<file path="src/rtl/zanagotchi_pkg.sv">
// Shared types and default timing constants for the zanagotchi input path.
//   estado_botao_t      : per-button debounce FSM state
//   DEB_CICLOS_PADRAO   : default debounce window (10 ms at 50 MHz)
//   LONGO_CICLOS_PADRAO : default long-press hold time (1 s at 50 MHz)
package zanagotchi_pkg;

  typedef enum logic [1:0] {
    SOLTO,
    PRESSIONADO,
    LONGO
  } estado_botao_t;

  localparam int unsigned DEB_CICLOS_PADRAO   = 500_000;
  localparam int unsigned LONGO_CICLOS_PADRAO = 50_000_000;

endpackage

</file>
<file path="src/rtl/debounce_botao.sv">
// Single-button conditioner: polarity normalisation, 2-FF synchroniser,
// debounce counter, hold counter and a three-state FSM.
// Ports:
//   clk, rst     : system clock, synchronous active-high reset
//   btn_raw      : asynchronous raw pad
//   nivel        : debounced pressed level as it becomes after the current
//                  edge (lets the parent build edge events aligned with pulso)
//   pulso        : registered one-cycle pulse on an accepted press
//   pulso_longo  : registered one-cycle pulse when the hold time is reached
module debounce_botao
  import zanagotchi_pkg::*;
#(
  parameter int unsigned DEB_CICLOS   = DEB_CICLOS_PADRAO,
  parameter int unsigned LONGO_CICLOS = LONGO_CICLOS_PADRAO,
  parameter logic        ATIVO_BAIXO  = 1'b1
) (
  input  logic clk,
  input  logic rst,
  input  logic btn_raw,
  output logic nivel,
  output logic pulso,
  output logic pulso_longo
);

  localparam int unsigned DW = $clog2(DEB_CICLOS + 1);
  localparam int unsigned HW = $clog2(LONGO_CICLOS + 1);
  localparam logic [DW-1:0] DEB_ULT   = DW'(DEB_CICLOS - 1);
  localparam logic [HW-1:0] LONGO_ULT = HW'(LONGO_CICLOS - 1);
  localparam logic [HW-1:0] LONGO_MAX = HW'(LONGO_CICLOS);

  logic          pressionado;
  logic          sinc1;
  logic          sinc2;
  estado_botao_t estado;
  logic [DW-1:0] deb_cnt;
  logic [HW-1:0] hold_cnt;
  logic          nivel_q;
  logic          difere;
  logic          aceita;

  assign pressionado = btn_raw ^ ATIVO_BAIXO;

  // Synchroniser resets to the released (normalised 0) level.
  always_ff @(posedge clk) begin
    if (rst) begin
      sinc1 <= 1'b0;
      sinc2 <= 1'b0;
    end else begin
      sinc1 <= pressionado;
      sinc2 <= sinc1;
    end
  end

  // The debounced level is implied by the FSM state; aceita marks the
  // edge on which the DEB_CICLOS-th consecutive differing cycle is seen.
  always_comb begin
    nivel_q = (estado != SOLTO);
    difere  = sinc2 ^ nivel_q;
    aceita  = difere && (deb_cnt == DEB_ULT);
    nivel   = nivel_q ^ aceita;
  end

  always_ff @(posedge clk) begin
    if (rst) begin
      estado      <= SOLTO;
      deb_cnt     <= '0;
      hold_cnt    <= '0;
      pulso       <= 1'b0;
      pulso_longo <= 1'b0;
    end else begin
      pulso       <= 1'b0;
      pulso_longo <= 1'b0;

      if (difere && !aceita)
        deb_cnt <= deb_cnt + 1'b1;
      else
        deb_cnt <= '0;

      case (estado)
        SOLTO: begin
          if (aceita) begin
            estado   <= PRESSIONADO;
            hold_cnt <= '0;
            pulso    <= 1'b1;
          end
        end
        PRESSIONADO: begin
          // Hold keeps counting while a release is still being debounced;
          // an accepted release takes priority over reaching the hold time.
          if (aceita) begin
            estado <= SOLTO;
          end else if (hold_cnt == LONGO_ULT) begin
            estado      <= LONGO;
            hold_cnt    <= LONGO_MAX;
            pulso_longo <= 1'b1;
          end else begin
            hold_cnt <= hold_cnt + 1'b1;
          end
        end
        LONGO: begin
          if (aceita)
            estado <= SOLTO;
        end
        default: estado <= SOLTO;
      endcase
    end
  end

endmodule

</file>
<file path="src/rtl/condicionador_botoes.sv">
// Input conditioner for the two player push-buttons.
// Ports:
//   clk, rst            : system clock, synchronous active-high reset
//   btn1_raw, btn2_raw  : asynchronous raw pads
//   b1, b2              : one-cycle pulse on accepted press
//   b1_longo, b2_longo  : one-cycle pulse on reaching a long press
//   b_ambos             : one-cycle pulse when both debounced levels first
//                         become pressed together
// All outputs are registered.
module condicionador_botoes
  import zanagotchi_pkg::*;
#(
  parameter int unsigned DEB_CICLOS   = DEB_CICLOS_PADRAO,
  parameter int unsigned LONGO_CICLOS = LONGO_CICLOS_PADRAO,
  parameter logic        ATIVO_BAIXO  = 1'b1
) (
  input  logic clk,
  input  logic rst,
  input  logic btn1_raw,
  input  logic btn2_raw,
  output logic b1,
  output logic b2,
  output logic b1_longo,
  output logic b2_longo,
  output logic b_ambos
);

  logic nivel1;
  logic nivel2;
  logic ambos_ant;

  debounce_botao #(
    .DEB_CICLOS  (DEB_CICLOS),
    .LONGO_CICLOS(LONGO_CICLOS),
    .ATIVO_BAIXO (ATIVO_BAIXO)
  ) u_botao1 (
    .clk        (clk),
    .rst        (rst),
    .btn_raw    (btn1_raw),
    .nivel      (nivel1),
    .pulso      (b1),
    .pulso_longo(b1_longo)
  );

  debounce_botao #(
    .DEB_CICLOS  (DEB_CICLOS),
    .LONGO_CICLOS(LONGO_CICLOS),
    .ATIVO_BAIXO (ATIVO_BAIXO)
  ) u_botao2 (
    .clk        (clk),
    .rst        (rst),
    .btn_raw    (btn2_raw),
    .nivel      (nivel2),
    .pulso      (b2),
    .pulso_longo(b2_longo)
  );

  // nivelN is the post-edge level, so ambos_ant holds the current combined
  // level and b_ambos lands in the same cycle as the second bN pulse.
  always_ff @(posedge clk) begin
    if (rst) begin
      ambos_ant <= 1'b0;
      b_ambos   <= 1'b0;
    end else begin
      ambos_ant <= nivel1 & nivel2;
      b_ambos   <= nivel1 & nivel2 & ~ambos_ant;
    end
  end

endmodule

</file>
<file path="config.mk">
export PLATFORM = asap7
export DESIGN_NAME = condicionador_botoes
export DESIGN_NICKNAME = d
export VERILOG_FILES = /design/src/rtl/zanagotchi_pkg.sv /design/src/rtl/debounce_botao.sv /design/src/rtl/condicionador_botoes.sv
export SDC_FILE = /design/constraint.sdc
export NUM_CORES = 1
export LEC_CHECK = 0
export ABC_CLOCK_PERIOD_IN_PS = 500
export BUFFER_PORTS_ARGS = -buffer_cell BUFx2_ASAP7_75t_R
export CAP_MARGIN = 10
export CORE_MARGIN = 1
export CORE_UTILIZATION = 65
export CORNER = BC
export CTS_BUF_LIST = BUFx4_ASAP7_75t_R
export CTS_CLUSTER_SIZE = 30
export DETAILED_ROUTE_END_ITERATION = 12
export GPL_TIMING_DRIVEN = 0
export PLACE_DENSITY = 0.9
export SYNTH_ARGS = -nofsm -noshare
export SYNTH_HDL_FRONTEND = slang
export SYNTH_SLANG_ARGS = --single-unit
</file>
<file path="constraint.sdc">
# times in ps, capacitances in fF
create_clock -name clk -period 500 [get_ports clk]
set_input_delay 100 -clock clk [delete_from_list [all_inputs] [get_ports clk]]
set_output_delay 100 -clock clk [all_outputs]
set_load 1 [all_outputs]
</file>
# == Word-level counts from Yosys, hierarchy flattened ==
# Index checks and enable logic that the tools add are counted.
# word_totals
reg_bits,104
input_bits,4
out_inout_bits,5
wordCells,95
# classes
addsub,4
eq_ne,16
n_mux,22
bitwise,15
reduce_logical,22
# ops
op,count
2-to-1 mux 26 bit,6
case mux 26 bit (2 select lines),2
adder 26 x 1 -> 26 bit (second input constant),2
equality test 26 bit (second input constant),2
adder 19 x 1 -> 19 bit (second input constant),2
equality test 19 bit (second input constant),2
2-to-1 mux 2 bit,8
case mux 2 bit (3 select lines),2
AND reduction 3 bit,4
NOT 1 bit,9
!= test 2 x 1 -> 1 bit (second input constant),4
nonzero test 2 bit,4
OR reduction 2 bit,4
!= test 3 x 1 -> 1 bit (second input constant),2
OR reduction 3 bit,2
equality test 2 x 1 -> 1 bit (second input constant),2
equality test 2 bit (second input constant),2
logical AND 1 bit,4
logical NOT 2 bit,2
2-to-1 mux 1 bit,4
!= test 2 bit (second input constant),2
XOR 1 bit,4
bitwise AND 1 bit,2
logical NOT 1 bit,2

# == Longest topological paths before layout ==
# Gate-level depths: netlist (run 1).
# depth
depth_word,7
ltp_mapped,10
depth_no_buf,6

# == Modules after synthesis ==
# A second synthesis (run 1) with hierarchy kept.
# unflattened
cells_unflattened,616
hier_area_um2,81.342
# by_module_without_submodules
mod,instances,cells_per_inst,area_per_inst_um2,seq_area_each_um2
debounce_botao,2,305,40.226,14.872
condicionador_botoes,1,6,0.889,0.583

# == Worst setup path before layout (run 1) ==
# No wires, ideal clock.
# synth_path
kind,flip-flop to flip-flop
start,register u_botao2.deb_cnt[0]
end,register u_botao2.hold_cnt[6]
setup_ps,10.1
arrival_ps,242.4
setup_slack_ps,247.5
stages_incl_launch_ff,10
synth_period_minus_slack_ps,252.5
path_cell_list,DFFHQNx1 > OR5x1 > BUFx2 > INVx1 > AND4x1 > BUFx2 > BUFx3 > XNOR2x2 > AND2x2 > AO33x2
# synth_via
elab_chain_len,4
elab_cells_between_ends,5
classes_between,eq/ne: 3; reduce/logical: 2
# synth_lines
element,line_no,source
"start, declared",debounce_botao.sv:35,logic [DW-1:0] deb_cnt;
"start signal, assigned",debounce_botao.sv:75,deb_cnt <= deb_cnt + 1'b1;
equality test 19 bit (*),debounce_botao.sv:59,aceita = difere && (deb_cnt == DEB_ULT);
logical AND 1 bit (*),debounce_botao.sv:59,
!= test 2 bit (no source line) / != test 2 x 1 -> 1 bit (equally long branches),-,
AND reduction 3 bit (no source line) (*),-,
"end signal, assigned",debounce_botao.sv:97,hold_cnt <= hold_cnt + 1'b1;
"end, declared",debounce_botao.sv:36,logic [HW-1:0] hold_cnt;
# Every way passes the cells marked *; elsewhere a longest branch is shown, timed or not.
# A chain may end at the register's enable or synchronous reset.

# == Worst setup path in the final report (run 1) ==
# layout_path
start,register u_botao1.deb_cnt[0]
end,register u_botao1.hold_cnt[9]
# layout_via
elab_chain_len,4
elab_cells_between_ends,5
classes_between,eq/ne: 3; reduce/logical: 2
# layout_lines
element,line_no
"start, declared",debounce_botao.sv:35
"start signal, assigned",debounce_botao.sv:75
equality test 19 bit (*),debounce_botao.sv:59
logical AND 1 bit (*),debounce_botao.sv:59
!= test 2 bit (no source line) / != test 2 x 1 -> 1 bit (equally long branches),-
AND reduction 3 bit (no source line) (*),-
"end signal, assigned",debounce_botao.sv:97
"end, declared",debounce_botao.sv:36
# Marked as above.

==> results of run 1 <==
## final cells by class
class                      count  area share, %
multi-input combinational    410           51.4
sequential                   104           37.6
buffer                        29           2.89
inverter                      53           2.88
tap                           78           2.82
clock buffer                  10           1.27
timing repair buffer           7          0.633
clock inverter                 5          0.506
## critical path, cell delays in order (launching register included)
cell,delay [ps]
DFFHQNx1,54
OR5x1,46
OR5x1,35
OR4x2,38
OA21x2,24
BUFx6f,21
OR4x1,29
AOI22x1,12
## worst min path at each step
stage,startpoint,endpoint,slack (ps),cells after the start
floorplan,u_botao1.sinc1,u_botao1.sinc2,33,1
global placement,u_botao1.sinc1,u_botao1.sinc2,33,1
detailed placement,u_botao1.sinc1,u_botao1.sinc2,34,1
CTS,u_botao1.sinc1,u_botao1.sinc2,34,1
global route,u_botao2.sinc1,u_botao2.sinc2,35,1
finish,u_botao1.sinc1,u_botao1.sinc2,34,1
## flip-flops by register name, summed over array words and instances, names as in the netlist, 2 cells and up
name,cells
u_botao2.deb_cnt,19
u_botao2.estado,2
u_botao1.deb_cnt,19
u_botao1.hold_cnt,26
u_botao1.estado,2
u_botao2.hold_cnt,26
## cell usage in the layout (no fill, tap or decap), types with 24 or more instances in the layout
master / count
AO21x1: 24
DFFHQNx1: 104
OAI21x1: 24
OR4x1: 32
AND3x1: 46
NAND2x1: 44
INVx1: 53
BUFx2: 29
NOR2x1: 24
OR2x2: 30
OR3x1: 53
## kinds of logic (layout without fill, tap and decap cells)
kind of cell,Yosys count,count (layout),share of synthesized area (%)
and+or+nand+nor,294,294,35.8
buffers and inverters,82,104,6.09
DFF,104,104,39.7
AOI/OAI and AO/OA,102,102,15.5
xor gates and xnor gates,14,14,2.94
## through the flow
step | hold slack, ps | power [mW]
2_1_floorplan | 32.8 | 0.334
3_3_place_gp | 33.1 | 0.335
3_5_place_dp | 33.6 | 0.336
4_1_cts | 34.0 | 0.484
5_1_grt | 34.5 | 0.492
6_report | 34.2 | 0.483
## cell usage after synthesis, types with 2 or more instances
library cell	n	share of area, %
BUFx2	22	2.1
AND4x1	15	2.0
AO32x1	2	0.31
XOR2x2	7	1.5
NOR3x1	3	0.63
OA21x2	13	1.7
INVx1	53	3.0
OA211x2	12	1.8
NAND2x1	44	5.0
AO21x1	24	2.7
OR3x1	53	6.1
BUFx3	5	0.57
OR5x1	15	2.3
OAI21x1	24	3.7
AND5x1	9	1.4
NOR2x1	24	2.7
AOI22x1	8	1.5
AND3x1	46	5.3
OR2x2	30	3.4
AOI21x1	10	1.5
AOI211x1	3	0.69
AOI221x1	4	1.1
XNOR2x2	7	1.5
AND2x2	22	2.5
OR4x1	32	4.3
DFFHQNx1	104	40
BUFx6f	2	0.38
## report_power, final
| part | total, mW | switching [mW] | internal (mW) |
|---|---|---|---|
| Sequential | 0.312 | 0.000618 | 0.312 |
| Clock | 0.160 | 0.106 | 0.0538 |
| Combinational | 0.0106 | 0.00714 | 0.00341 |
| Total | 0.483 | 0.114 | 0.369 |
## per-layer routing
layer  routed length, µm  GRT usage, %  up-vias
M7                     0             0        -
M6                     0             0        0
M5                    25          2.89        2
M4                   116          2.42       24
M3                   699          21.2      276
M2                   488          22.5     2926
M1                     -             -     2155
==> results.sh, run 1 <==
export IMPL_grt_pass1_wl_mm=2.21
export IMPL_final_antenna_net_count=0
export IMPL_hold_violations=0
export IMPL_cts_sinks=104
export IMPL_critPathRequiredTime_ps=538
export IMPL_dp_hpwl_um=974
export IMPL_rows=39
export IMPL_relSlewSlack_pct=83.0
export IMPL_overflow=0
export IMPL_hold_path_class="reg -> reg"
export IMPL_synthFlopType="DFFHQNx1"
export IMPL_status="finished, final reports clean"
export IMPL_power_density_nw_per_um2=5990
export IMPL_ctsHoldBuffers=0
export IMPL_core_area_um2=114
export IMPL_area_growth_pct=5.52
export IMPL_synth_fp_nets=600
export IMPL_vdd_drop_max_mv=2.99
export IMPL_first_pass_iters=4
export IMPL_power_leakage_nw=50.4
export IMPL_io_pins=9
export IMPL_final_area_um2=80.6
export IMPL_regArea_um2=30.3
export IMPL_num_vias=5383
export IMPL_cp_max_fo=10
export IMPL_netlist_area_um2=76.4
export IMPL_cts_setup_buffers=0
export IMPL_start_util_pct=67.2
export IMPL_fmax_mhz=3660
export IMPL_crit_path_start="u_botao1.deb_cnt[0]"
export IMPL_cts_tree="built"
export IMPL_fin_crit_ps=273
export IMPL_maxSlewViolCount=0
export IMPL_end_kind="flop"
export IMPL_grt_setup_unrepaired="no"
export IMPL_yosysUniqueCellTypes=30
export IMPL_dp_cells=681
export IMPL_layout_cells_non_filler=696
export IMPL_seq_area_frac_synth_pct=39.7
export IMPL_placed_area_um2=79.2
export IMPL_drc=0
export IMPL_track_usage_pct=10.1
export IMPL_via_per_inst=7.73
export IMPL_crit_type="reg -> reg"
export IMPL_grt_max_degree=17
export IMPL_ys_ff_latch=104
export IMPL_rr_startpoint="u_botao1.deb_cnt[0]"
export IMPL_drive_gt1_share_pct=23.3
export IMPL_yosys_warnings=1
export IMPL_synthCells=596
export IMPL_diodes=0
export IMPL_chipWidth_um=12.8
export IMPL_setup_tns_ps=0
export IMPL_cts_buffer_depth=2
export IMPL_cp_arrival_ps=311
export IMPL_wl_per_cell_um=1.91
export IMPL_maxCapViolations=0
export IMPL_ctsResizeCount=0
export IMPL_layout_setup_ws_ps=227
export IMPL_portBuffers=7
export IMPL_tightest_slew_ps=54.4
export IMPL_multi_input_area_um2=41.4
export IMPL_htree_num_levels=3
export IMPL_reg2reg_slack_ps=227
export IMPL_skew_ps=3.85
export IMPL_r2r_end="u_botao1.hold_cnt[9]"
export IMPL_final_util_pct=70.9
export IMPL_fp_dieArea_um2=165
export IMPL_fillers=544
export IMPL_clock_latency_ps=50
export IMPL_crit_end="u_botao1.hold_cnt[9]"
export IMPL_detail_route_iter0_violations=130
export IMPL_avgSynthCellArea_um2=0.128
export IMPL_gp_congestion=0.565
export IMPL_nets=618
export IMPL_drt_total_wl_mm=1.33
export IMPL_r2r_cells=7
export IMPL_fin_crit_sh_pct=54.6
export IMPL_cts_clk_slew_worst_paths_ps=23
export IMPL_preCtsSetupSlack_ps=232
export IMPL_grt_pass1_vias=5037
export IMPL_synthArstFlopShare_pct=0
export IMPL_cts_buffers=9
export IMPL_cp_start_kind="flop"
export IMPL_clockRootBuffer="BUFx4"
export IMPL_chipHeight_um=12.8
export IMPL_finalSetupViolCount=0
No activity file was read; power rests on OpenSTA's default activity.
==> run 2, diff against run 1 <==
Settings changed: ABC_CLOCK_PERIOD_IN_PS 500 to 250, CORE_UTILIZATION 65 to 58, PLACE_DENSITY 0.9 to 0.86.
Clock period 500 ps to 250 ps, I/O delays scaled along.
==> run 2 against run 1 <==
  * The flow now finishes with violations (setup timing)
  * Total power grew 100%
  * Clock skew grew 1.3 ps
  * Clock power grew 110%
  * Setup slack lost 230 ps
  * Fmax grew 9.0%
  * Wire length grew 7.6%
  * Cell count grew 6.0%
  * Critical path depth is the same
  * Sequential share of layout area shrank 1.7 points
  * Sequential power grew 100%
  * Non-clock buffer count grew 35
  * Register-to-register slack lost 230 ps
  * Largest power group unchanged
==> results.sh, run 2 (synthesis gave the netlist of run 1 again) <==
export IMPL_status="complete, but fails checks"
export IMPL_failed_checks="setup timing"
export IMPL_final_util_pct=65.2
export IMPL_preCtsSetupSlack_ps=-17.1
export IMPL_start_util_pct=58.8
export IMPL_end_kind="flop"
export IMPL_power_mw=0.986
export IMPL_power_leakage_nw=57.0
export IMPL_dp_hpwl_um=990
export IMPL_core_area_um2=130
export IMPL_power_density_nw_per_um2=11600
export IMPL_overflow=0
export IMPL_num_vias=5617
export IMPL_vdd_drop_max_mv=4.26
export IMPL_first_pass_iters=4
export IMPL_wl_m3_um=771
export IMPL_critPathRequiredTime_ps=288
export IMPL_area_growth_pct=10.9
export IMPL_final_antenna_net_count=0
export IMPL_hold_path_class="in -> reg"
export IMPL_mostFrequentLayoutCell="DFFHQNx1"
export IMPL_grt_max_degree=20
export IMPL_grt_pass1_wl_mm=2.34
export IMPL_htree_num_levels=3
export IMPL_reg_top3="u_botao1.hold_cnt x26, u_botao2.hold_cnt x26"
export IMPL_cts_buffer_depth=2
export IMPL_skew_ps=5.20
export IMPL_whs_ps=4.29
export IMPL_grt_pass1_vias=5188
export IMPL_wl_m2_um=513
export IMPL_maxSlewViolCount=0
export IMPL_drt_total_wl_mm=1.43
export IMPL_cp_start_kind="flop"
export IMPL_portBuffers=7
export IMPL_finalSetupViolCount=1
export IMPL_layout_common_cells="100 x DFFHQNx1, 53 x INVx1, 52 x OR3x1"
export IMPL_tightest_slew_ps=55.5
export IMPL_fin_crit_ps=250
export IMPL_maxCapViolations=0
export IMPL_dp_cells=687
export IMPL_cts_clk_slew_worst_paths_ps=24
export IMPL_clockRootBuffer="BUFx4"
export IMPL_wl_m4_um=124
export IMPL_clock_latency_ps=52
export IMPL_layout_cells_non_filler=738
export IMPL_fin_crit_sh_pct=100
export IMPL_rows=42
export IMPL_nets=653
export IMPL_gp_congestion=0.555
export IMPL_via_per_inst=7.61
export IMPL_cp_max_fo=10
export IMPL_io_pins=9
export IMPL_layout_setup_ws_ps=-0.462
export IMPL_cts_sinks=104
export IMPL_track_usage_pct=9.75
export IMPL_drc=0
export IMPL_cp_arrival_ps=289
export IMPL_hold_violations=0
export IMPL_cts_buffers=9
export IMPL_fp_dieArea_um2=182
export IMPL_relSlewSlack_pct=82.6
export IMPL_fmax_mhz=3990
export IMPL_detail_route_iter0_violations=165
export IMPL_cts_tree="built"
export IMPL_wl_per_cell_um=1.94
export IMPL_chipWidth_um=13.5
export IMPL_drive_gt1_share_pct=28.7
export IMPL_diodes=0
export IMPL_grt_setup_unrepaired="yes"
export IMPL_chipHeight_um=13.5
export IMPL_crit_type="reg -> reg"
run 2: path summary, 6_finish.rpt:
check / startpoint / end / slack, ps / cells after the start
worst max register to register: u_botao1.deb_cnt[2] / u_botao1.hold_cnt[9] / -0.5 / 7
worst min-delay path: btn2_raw / u_botao2.sinc1 / 4 / 2
worst max-delay path: u_botao1.deb_cnt[2] / u_botao1.hold_cnt[9] / -0.5 / 7
worst min register to register: u_botao2.sinc1 / u_botao2.sinc2 / 34 / 1
run 2: metrics by stage:
stage	area (µm²)	TNS, ps
global route	84.7	-17.9
finish	84.7	-0.462
global placement	79.4	-159
floorplan	76.5	-1.25
CTS	82.4	-2.62
detailed placement	79.4	-296
run 2: power by group:
| group | internal, mW | switching, mW |
|---|---|---|
| Clock | 0.113 | 0.225 |
| Combinational | 0.00814 | 0.0151 |
| Sequential | 0.623 | 0.000909 |
| Total | 0.744 | 0.241 |
run 2: worst max-delay path, cell delays in order, from the launching register on:
cell	delay, ps
DFFHQNx1	47
OR5x1	38
OR5x1	33
OR4x2	35
OA21x2	20
BUFx6f	19
OR4x1	30
AOI22x1	12
run 2: per-layer routing:
| metal | vias up | GRT usage [%] | part of all wire (%) |
|---|---|---|---|
| M5 | 0 | 2.35 | 1.4 |
| M3 | 332 | 21.1 | 54 |
| M1 | 2226 | - | - |
| M7 | - | 0 | 0 |
| M6 | 0 | 0 | 0 |
| M2 | 3034 | 21.7 | 36 |
| M4 | 25 | 1.99 | 8.7 |
run 2: layout make-up:
cell class                 instances  area (µm²)
fill                             594        45.1
multi-input combinational        410        41.5
sequential                       104        30.4
timing repair buffer              43        3.70
buffer                            28        2.55
tap                               84        2.45
inverter                          53        2.32
clock buffer                      10        1.02
clock inverter                     6       0.744
run 2: what timing repair did:
action                                  CTS  global route
setup buffers                            14            21
hold buffers                              0             1
resized for setup                         2            11
hold endpoints to repair                  0             1
pin swaps                                 3            10
endpoints found under the setup margin   44            19
==> run 3, diff against run 2 <==
Settings changed: SYNTH_HIERARCHICAL set to 1, SYNTH_MINIMUM_KEEP_SIZE set to 0.
==> run 3 against run 2 <==
  * The flow now finishes without violations
  * Fmax up 2.3%
  * Non-clock buffer count down 20
  * Largest power group unchanged
  * Synthesized area up 6.5%
==> results.sh, run 3 <==
export IMPL_wl_m4_um=134
export IMPL_finalSetupViolCount=0
export IMPL_power_density_nw_per_um2=11100
export IMPL_yosys_area_top_type_share_pct=37.3
export IMPL_cp_arrival_ps=285
export IMPL_clockRootBuffer="BUFx4"
export IMPL_track_usage_pct=9.53
export IMPL_max_stage_delay_ps=55
export IMPL_final_util_pct=63.7
export IMPL_critPathBufInv=1
export IMPL_whs_ps=4.02
export IMPL_chipHeight_um=13.8
export IMPL_final_area_um2=87.1
export IMPL_crit_type="reg -> reg"
export IMPL_hold_path_class="in -> reg"
export IMPL_portBuffers=8
export IMPL_overflow=0
export IMPL_yosys_warnings=34
export IMPL_placed_area_um2=84.4
export IMPL_switching_power_mw=0.228
export IMPL_synth_xor_area_share_pct=2.76
export IMPL_cp_slowest_cell="DFFHQNx1"
export IMPL_rows=43
export IMPL_detail_route_iter0_violations=138
export IMPL_wl_m2_um=569
export IMPL_synth_comb_area_leader="simple AND/OR/NAND/NOR gates"
export IMPL_wl_per_cell_um=2.04
export IMPL_seq_area_frac_synth_pct=37.3
export IMPL_fillers=680
export IMPL_maxSlewViolCount=0
export IMPL_cp_max_fo=8
export IMPL_synth_top_cells_by_count="104 x DFFHQNx1, 53 x INVx1, 47 x AND3x1, 42 x OR3x1, 32 x NAND2x1"
export IMPL_synth_fa_ha_area_share_pct=0
export IMPL_cp_depth=6
export IMPL_critPathRequiredTime_ps=290
export IMPL_synth_compound_area_share_pct=17.1
export IMPL_nets=650
export IMPL_grt_pass1_vias=5373
export IMPL_swShare_pct=23.7
export IMPL_cp_top_family="simple AND/OR/NAND/NOR gates"
export IMPL_drt_total_wl_mm=1.50
export IMPL_io_pins=9
export IMPL_synthTopCellsByArea="DFFHQNx1 37%, AND3x1 5.1%, OR3x1 4.5%"
export IMPL_synthCells=616
export IMPL_gp_congestion=0.544
export IMPL_start_util_pct=59.5
export IMPL_yosysUniqueCellTypes=34
export IMPL_synth_top_cell_by_area="DFFHQNx1"
export IMPL_cts_buffers=9
export IMPL_dp_cells=710
export IMPL_skew_ps=4.48
export IMPL_synthArstFlopShare_pct=0
export IMPL_critPathMostFrequentCell="OR5x1"
export IMPL_reg_top3="u_botao1/hold_cnt x26, u_botao2/hold_cnt x26"
export IMPL_hold_violations=0
export IMPL_power_leakage_nw=53.1
export IMPL_fin_crit_sh_pct=98.0
export IMPL_drive_gt1_share_pct=28.3
export IMPL_num_vias=5803
export IMPL_core_area_um2=137
export IMPL_relSlewSlack_pct=82.4
export IMPL_area_growth_pct=7.06
export IMPL_power_frac_comb_pct=2.8
export IMPL_grt_pass1_wl_mm=2.45
export IMPL_end_kind="flop"
export IMPL_intPower_mw=0.737
export IMPL_setup_tns_ps=0
export IMPL_avgSynthCellArea_um2=0.132
export IMPL_pwr_share_seq_pct=64.7
export IMPL_vdd_drop_max_mv=4.28
export IMPL_drc=0
export IMPL_cts_clk_slew_worst_paths_ps=23
export IMPL_yosys_area_share_simple_pct=36.6
export IMPL_tightest_slew_ps=56.4
export IMPL_cp_cell_sequence="OR5x1 > BUFx2 > OR4x2 > OR4x1 > OR5x1 > OAI21x1"
export IMPL_cts_tree="built"
export IMPL_min_path_cells=2
export IMPL_status="finished, final reports clean"
export IMPL_grt_max_degree=16
export IMPL_via_per_inst=7.87
export IMPL_wl_m3_um=771
export IMPL_netlist_area_um2=81.3
export IMPL_fmax_mhz=4080
export IMPL_clock_latency_ps=50
export IMPL_layout_common_cells="101 x DFFHQNx1, 53 x INVx1, 47 x AND3x1"
export IMPL_dp_hpwl_mm=1.01
export IMPL_synth_fp_nets=620
export IMPL_htree_num_levels=3
export IMPL_cp_start_kind="flop"
export IMPL_maxCapViolations=0
export IMPL_cts_sinks=104
export IMPL_cts_buffer_depth=2
export IMPL_final_antenna_net_count=0
export IMPL_yosysMostFrequentCell="DFFHQNx1"
export IMPL_mostFrequentLayoutCell="DFFHQNx1"
export IMPL_layout_cells_non_filler=737
export IMPL_synthFlopType="DFFHQNx1"
export IMPL_fp_dieArea_um2=192
export IMPL_power_frac_clock_pct=32.5
export IMPL_chipWidth_um=13.8
export IMPL_fin_crit_ps=245
export IMPL_diodes=0
export IMPL_ys_ff_latch=104
export IMPL_first_pass_iters=4
export IMPL_r2r_cells=6
run 3: per-layer routing:
metal	share of wire, %	GRT usage, %
M3	51	19.5
M6	0	0
M7	0	0
M2	38	22.3
M5	1.9	2.71
M4	8.9	1.77
run 3: cell type report:
type / count / area, µm² / share of cell area, %
multi-input cells: 426 / 46.2 / 53.0
flip-flops and latches: 104 / 30.4 / 34.9
plain buffers: 32 / 2.71 / 3.11
well taps: 86 / 2.51 / 2.88
inverters: 54 / 2.38 / 2.73
repair buffers: 19 / 1.55 / 1.77
clock buffers: 10 / 1.02 / 1.17
clock inverters: 6 / 0.365 / 0.419
run 3: power groups by stage:
stage | clock network [mW] | logic, mW | registers (mW)
4_1_cts | 0.315 | 0.0252 | 0.625
3_3_place_gp | 0 | 0.0247 | 0.650
3_5_place_dp | 0 | 0.0249 | 0.650
5_1_grt | 0.333 | 0.0278 | 0.624
2_1_floorplan | 0 | 0.0192 | 0.650
6_report | 0.314 | 0.0268 | 0.624
run 3: metrics by stage:
stage          total power, mW  setup slack (ps)
2_1_floorplan            0.669              14.7
3_3_place_gp             0.675              1.51
3_5_place_dp             0.675             0.404
4_1_cts                  0.965              1.92
5_1_grt                  0.985             -1.03
6_report                 0.965              5.10
run 3: path summary, 6_finish.rpt:
check / startpoint / to / slack, ps
hold reg to reg: ambos_ant / b_ambos / 32
hold / removal: btn2_raw / u_botao2/sinc1 / 4
setup reg to reg: u_botao2/hold_cnt[0] / u_botao2/hold_cnt[23] / 5
setup / recovery: u_botao2/hold_cnt[0] / u_botao2/hold_cnt[23] / 5
run 3: cells by family after synthesis:
group	count (synthesis)
simple gates	300
compound gates	112
flops	104
buf+inv	86
xor+xnor	14
run 3: repair_timing:
item	CTS	global route
setup buffers	0	11
resized for setup	2	3
pin swaps	0	2
setup endpoints to repair	11	46
hold buffers	0	0
